## src/rtl/bit_serial_sub_pkg.sv

```systemverilog
// bit_serial_pkg: shared FSM encoding and counter sizing for the bit-serial subtractor
package bit_serial_pkg;

    typedef enum logic [1:0] {
        IDLE = 2'd0,
        RUN  = 2'd1,
        DONE = 2'd2
    } state_t;

    // Bit counter must represent 0..n without wrapping
    function automatic int cnt_w(input int n);
        return $clog2(n + 1);
    endfunction

endpackage

```

## src/rtl/bit_serial_sub_fs.sv

```systemverilog
// fs: single-bit full subtractor, x - y - bin
module fs (
    input  logic i_x,
    input  logic i_y,
    input  logic i_bin,
    output logic o_d,
    output logic o_bout
);

    assign o_d    = i_x ^ i_y ^ i_bin;
    assign o_bout = (~i_x & i_y) | (~(i_x ^ i_y) & i_bin);

endmodule

```

## src/rtl/bit_serial_sub.sv

```systemverilog
// bit_serial_sub: N-bit a - b - bin, one bit per clock LSB first through one fs cell
module bit_serial_sub
    import bit_serial_pkg::*;
#(
    parameter int N = 4
) (
    input  logic         clk,
    input  logic         rst_n,
    input  logic         i_start,
    input  logic [N-1:0] i_a,
    input  logic [N-1:0] i_b,
    input  logic         i_bin,
    output logic         o_busy,
    output logic         o_done,
    output logic [N-1:0] o_diff,
    output logic         o_bout
);

    localparam int CW = cnt_w(N);

    state_t        r_state;
    state_t        w_next;
    logic [N-1:0]  r_a;
    logic [N-1:0]  r_b;
    logic [N-1:0]  r_diff;
    logic          r_borrow;
    logic          r_bout;
    logic [CW-1:0] r_cnt;
    logic          w_d;
    logic          w_bout;
    logic          w_accept;
    logic          w_last;
    logic [N:0]    w_shift;

    fs u_fs (
        .i_x   (r_a[0]),
        .i_y   (r_b[0]),
        .i_bin (r_borrow),
        .o_d   (w_d),
        .o_bout(w_bout)
    );

    // Start is honoured in IDLE and DONE, never while bits are in flight
    assign w_accept = i_start && (r_state != RUN);
    assign w_last   = (r_cnt == CW'(N - 1));
    // Prepending the new bit and shifting keeps this valid even for N=1
    assign w_shift  = {w_d, r_diff} >> 1;

    assign o_diff = r_diff;
    assign o_bout = r_bout;

    // State register
    always_ff @(posedge clk or negedge rst_n) begin
        if (!rst_n) r_state <= IDLE;
        else        r_state <= w_next;
    end

    // Next-state and status outputs
    always_comb begin
        w_next = r_state;
        o_busy = (r_state == RUN);
        o_done = (r_state == DONE);
        case (r_state)
            IDLE:    w_next = w_accept ? RUN : IDLE;
            RUN:     w_next = w_last ? DONE : RUN;
            DONE:    w_next = w_accept ? RUN : IDLE;
            default: w_next = IDLE;
        endcase
    end

    // Operand load on accept, then one serial subtract step per RUN cycle
    always_ff @(posedge clk or negedge rst_n) begin
        if (!rst_n) begin
            r_a      <= '0;
            r_b      <= '0;
            r_diff   <= '0;
            r_borrow <= 1'b0;
            r_bout   <= 1'b0;
            r_cnt    <= '0;
        end else if (w_accept) begin
            r_a      <= i_a;
            r_b      <= i_b;
            r_borrow <= i_bin;
            r_cnt    <= '0;
        end else if (r_state == RUN) begin
            r_a      <= r_a >> 1;
            r_b      <= r_b >> 1;
            r_borrow <= w_bout;
            r_diff   <= w_shift[N-1:0];
            r_cnt    <= r_cnt + CW'(1);
            if (w_last) r_bout <= w_bout;
        end
    end

endmodule

```

## config.mk

```make
export PLATFORM = asap7
export DESIGN_NAME = bit_serial_sub
export DESIGN_NICKNAME = d
export VERILOG_FILES = /design/src/rtl/bit_serial_sub_pkg.sv /design/src/rtl/bit_serial_sub_fs.sv /design/src/rtl/bit_serial_sub.sv
export SDC_FILE = /design/constraint.sdc
export NUM_CORES = 1
export LEC_CHECK = 0
export BUFFER_PORTS_ARGS = -buffer_cell BUFx4_ASAP7_75t_R
export CORE_MARGIN = 2.5
export CORE_UTILIZATION = 50
export CORNER = BC
export CTS_CLUSTER_DIAMETER = 25
export DETAILED_ROUTE_END_ITERATION = 10
export GPL_TIMING_DRIVEN = 0
export PLACE_DENSITY = 0.74
export SLEW_MARGIN = 20
export SYNTH_ARGS = -nofsm -noshare
export SYNTH_HDL_FRONTEND = slang
export SYNTH_SLANG_ARGS = --single-unit
```

## constraint.sdc

```tcl
# times in ps, capacitances in fF
create_clock -name clk -period 178 [get_ports clk]
set_clock_uncertainty 15 [all_clocks]
set_input_delay 35.6 -clock clk [delete_from_list [all_inputs] [get_ports clk]]
set_output_delay 35.6 -clock clk [all_outputs]
set_load 0.5 [all_outputs]
```

---- Word level (Yosys, flattened, before mapping) ----
Cells that the tools add are included.
W data, S select, Z words.
storage, ports and cells
  output and inout bits ................... 7
  bits of input ports ..................... 12
  logic and storage cells ................. 37
  bits in registers ....................... 19
cells by class
  $add $sub $neg .......................... 1
  reduce and logical (&&, ||, !) cells .... 6
  mux-type cells .......................... 11
  equality and inequality tests ........... 4
  bitwise operators ....................... 8
operators with widths
  kind                   number
  $mux W4                4
  $mux W3                2
  $pmux W2 S2            1
  $add A3 B1 Y3 const B  1
  $eq A3 B2 Y1 const B   1
  $mux W1                3
  $not A1 Y1             3
  $reduce_and A3 Y1      1
  $and A1 B1 Y1          2
  $eq A2 B1 Y1 const B   1
  $eq A2 B2 Y1 const B   1
  $logic_not A2 Y1       1
  $mux W2                1
  $ne A2 B1 Y1 const B   1
  $reduce_and A2 Y1      1
  $reduce_bool A2 Y1     1
  $reduce_or A2 Y1       1
  $xor A1 B1 Y1          2
  $logic_and A1 B1 Y1    1
  $or A1 B1 Y1           1

---- Longest topological paths before layout ----
  depth after elaboration ................. 6
  gate-level depth with buffers ........... 5

---- By module ----
A second synthesis with hierarchy kept.
second synthesis, totals
  cells, all modules ...................... 93
  area, all modules ....................... 13.866 um2
modules (own cells, without submodules)
  module          area each (um2)  cells an instance  times used
  bit_serial_sub  13.516           90                 1
  fs              0.350            3                  1

---- Worst setup path after synthesis ----
OpenSTA, ideal clock, no wires.
  path kind ............................... register -> register
  from .................................... register r_state[0]
  to ...................................... register r_a[1]
  cell stages (with the launch flop) ...... 6
  buffers on the path ..................... 1
  arrival time ............................ 129.4 ps
  setup time .............................. 15.1 ps
  period minus slack after synthesis ...... 159.4 ps
  path slack .............................. 18.6 ps
  required time ........................... 147.9 ps
  path through ............................ DFFASRHQNx1 INVx3 NAND2x2 BUFx6f OA211x2 AOI21x1
between the ends
  longest elaborated chain between the ends .. 3
  elaborated cells between the ends (all ways) .. 5
  classes of those cells .................. eq/ne: 2; mux: 1; reduce/logical: 2
ends and longest elaborated chain
  item                                           line                  RTL
  start, declared                                bit_serial_sub.sv:21  state_t r_state;
  start signal, assigned                         bit_serial_sub.sv:55  else r_state <= w_next;
  $ne A2 B1 Y1                                   bit_serial_sub.sv:44  assign w_accept = i_start && (r_state != RUN);
  $logic_and A1 B1 Y1                            bit_serial_sub.sv:44
  $mux W4 or $reduce_bool A2 Y1 (tied branches)  -
  end signal, assigned                           bit_serial_sub.sv:81  r_a <= i_a;
  end signal, assigned                           bit_serial_sub.sv:86  r_a <= r_a >> 1;
  end, declared                                  bit_serial_sub.sv:23  logic [N-1:0] r_a;
Several ways; a longest one is shown, not always the timed one.
A chain may end at the register's enable or synchronous reset.

---- Final worst setup path ----
  from .................................... register r_state[1]
  to ...................................... output o_done
between the ends
  longest elaborated chain between the ends .. 1
ends and longest elaborated chain
  item           line                  RTL
  $eq A2 B2 Y1   bit_serial_sub.sv:62  o_done = (r_state == DONE);
  end, declared  bit_serial_sub.sv:14  output logic o_done,
Every way passes these cells.

==> impl_metrics.toml <==
[run_status]
outcome = "finished, violations left"
violations = "setup timing"

[place]
dpl-instance-area_sq_um = 17.2
hpwl_um = 203
gp_congestion = 0.472
io_buffers = 17
dp.cells = 160

[setup_path]
worstPathMaxFanout = 3
critPathCaptureType = "output port"
r2r_end = "r_b[1]"
r2r_cells = 6
critPathRequiredTime_ps = 127
r2r-start = "r_state[0]"
worst_setup_path_start_kind = "flip-flop"
cpMaxStageDelayCell = "DFFASRHQNx1"
critPathArrivalTime_ps = 132
worstSetupPathType = "reg2out"
path_cells = "INVx2 -> AND2x4 -> BUFx6f"
regToRegSetupSlack_ps = 3
slowest_delay_ps = 57

[hold_path]
hp-class = "in2reg"
min_path_cells = 2
min_from = "i_a[3]"
worstHoldEndpoint = "r_a[3]"

[synthesis]
async_flop_share_pct = 100
synthDominantCellAreaShare_pct = 52.8
yosys.area.top_type = "DFFASRHQNx1"
synth_area_per_cell_sq_um = 0.153
synthSimpleGateAreaFrac_pct = 13.3
ys_ff_latch = 19
synthCells = 89
synth_compound_area_share_pct = 23.2
synth_area_leaders = "DFFASRHQNx1 53%, OA211x2 7.7%, NAND2x1 6.4%"
synth-seq-area-share_pct = 52.8
yosysMostFrequentCell = "DFFASRHQNx1"
syn_area_sq_um = 13.6
synth_fa_ha_area_share_pct = 1.50
synth_cell_types = 21
netlist_top_cells_count = "19 x DFFASRHQNx1, 12 x INVx1, 10 x NAND2x1, 9 x OA211x2, 7 x AOI21x1"
ys.flop_type = "DFFASRHQNx1"
synthXorXnorAreaFrac_pct = 0
synth_comb_area_leader = "compound AO/OA/AOI/OAI gates"
yosys_warnings = 1

[sta]
setup_viol = 2
final-hold-violation-count = 0
fin_ws_ps = -5.06
rsz0062_at_grt = "yes"
timing.final.crit_share_pct = 103
fin_crit_ps = 183
drv_slew = 0
setup-tns-final_ps = -9.75
worst-slew-pin-transition_ps = 50.2
max_freq_ghz = 5.46
max-slew-margin-rel_pct = 84.3

[floorplan]
initial_utilization_pct = 54.7
die_height_um = 10.2
dieArea_sq_um = 104
core_area_sq_um = 24.9
ios = 19
chipWidth_um = 10.2
rows = 18

[cts]
cts.sinks = 19
cts_buffers = 3
path_clk_slew_ps = 25
cts_tree = "done"
cts.htree.levels = 1
clockBufferDepth = 2
root_buffer = "BUFx2"
insertion_delay_ps = 34

[power]
ir_drop_mv = 22.0
p_total_uw = 921
p_leak_uw = 0.00899
p_per_area_nw_per_um2 = 49500

[finish]
insertedDiodeCount = 0
instances_no_fill = 174
fin_nets = 152
area_delta_synth_final_pct = 36.6
drive_above_1_share_pct = 39.1
fin_util_pct = 74.7
finalInstanceArea_sq_um = 18.6

[drt]
wl_per_cell_um = 1.59
via_per_inst = 5.75
route.detailed.drc = 0
first_pass_iters = 3
vias = 1000
ant_nets = 0
drt_iter0_drc = 16
routed_wl_um = 276

[grt]
grt_max_degree = 20
track_usage_pct = 3.32
grt_pass1_vias = 908
grt_pass1_wl_um = 434
grt-ovfl-total = 0

[job]
drv_cap = 0
-- final cells by class --
type	count	area, sq um
Tie cell	19	0.831
Tap cell	36	1.05
Timing Repair Buffer	28	2.76
Multi-Input combinational cell	50	5.23
Fill cell	132	6.31
Inverter	15	0.744
Clock buffer	4	0.452
Sequential cell	19	7.20
Buffer	3	0.350
-- per-stage QoR --
stage	setup slack (ps)	hold WS (ps)
after global routing	-9.46	6.76
final	-5.06	8.15
after floorplan	18.6	3.70
after global placement	-7.68	23.3
after CTS	-21.8	0.0697
after detailed placement	-7.75	23.6
-- critical path, delay by kind of cell, from the launching register on --
| kind | cells | cell delay (ps) |
|---|---|---|
| AND/OR/NAND/NOR | 1 | 15 |
| flip-flops | 1 | 57 |
| buffers and inverters | 2 | 25 |
-- worst max path at each step --
| stage | from | to | cells after the start |
|---|---|---|---|
| 6_report | r_state[1] | o_done | 3 |
| 5_1_grt | r_state[1] | o_busy | 3 |
| 4_1_cts | r_state[0] | o_busy | 5 |
| 3_5_place_dp | r_state[0] | o_busy | 5 |
| 3_3_place_gp | r_state[0] | o_busy | 5 |
| 2_1_floorplan | r_state[0] | r_a[1] | 5 |
-- where the power goes --
part | internal (uW) | switching, uW | leakage [uW] | total [uW]
registers | 270 | 55.1 | 0.00220 | 325
logic | 266 | 218 | 0.00643 | 484
clock network | 60.8 | 51.6 | 0.000359 | 112
total | 597 | 324 | 0.00899 | 921
-- cells in the final DEF (no fill, tap or decap), drive strengths merged --
master and instances:
AO21 6, AOI21 7, FA 1, OA21 4
DFFASRHQN 19, NAND2 11, INV 15, OA211 9
OAI21 2, NOR2 3, AO22 1, AND2 1
BUF 35, TIEHI 19, OR3 3, AND3 2
-- state kept, by name, indices dropped and copies added, names as in the netlist --
signal    cells
r_a           4
r_b           4
o_diff        4
o_bout        1
r_state       2
r_cnt         3
r_borrow      1
-- kinds of logic (layout without fill, tap and decap cells) --
kind of cell,count (synthesis),after routing
compound gates,29,29
fa+ha+maj,1,1
buf+inv,19,50
flops,19,19
other cells,1,19
simple gates,20,20
-- routing by layer --
layer	routed length, um	track usage (%)	share of wire [%]
M2	94	6.63	34
M3	130	6.01	47
M4	29	1.62	11
M5	21	2.12	7.6
M6	0	0	0
M7	0	0	0
-- timing repair --
| action | 4_1_cts | 5_1_grt |
|---|---|---|
| pin swaps | 1 | 1 |
| gates resized for setup | 3 | 4 |
| setup buffers | 4 | 5 |
| hold buffers | 1 | 1 |
| endpoints found under the hold margin | 19 | 9 |
| endpoints found under the setup margin | 2 | 7 |
(Power assumes the default switching activity.)
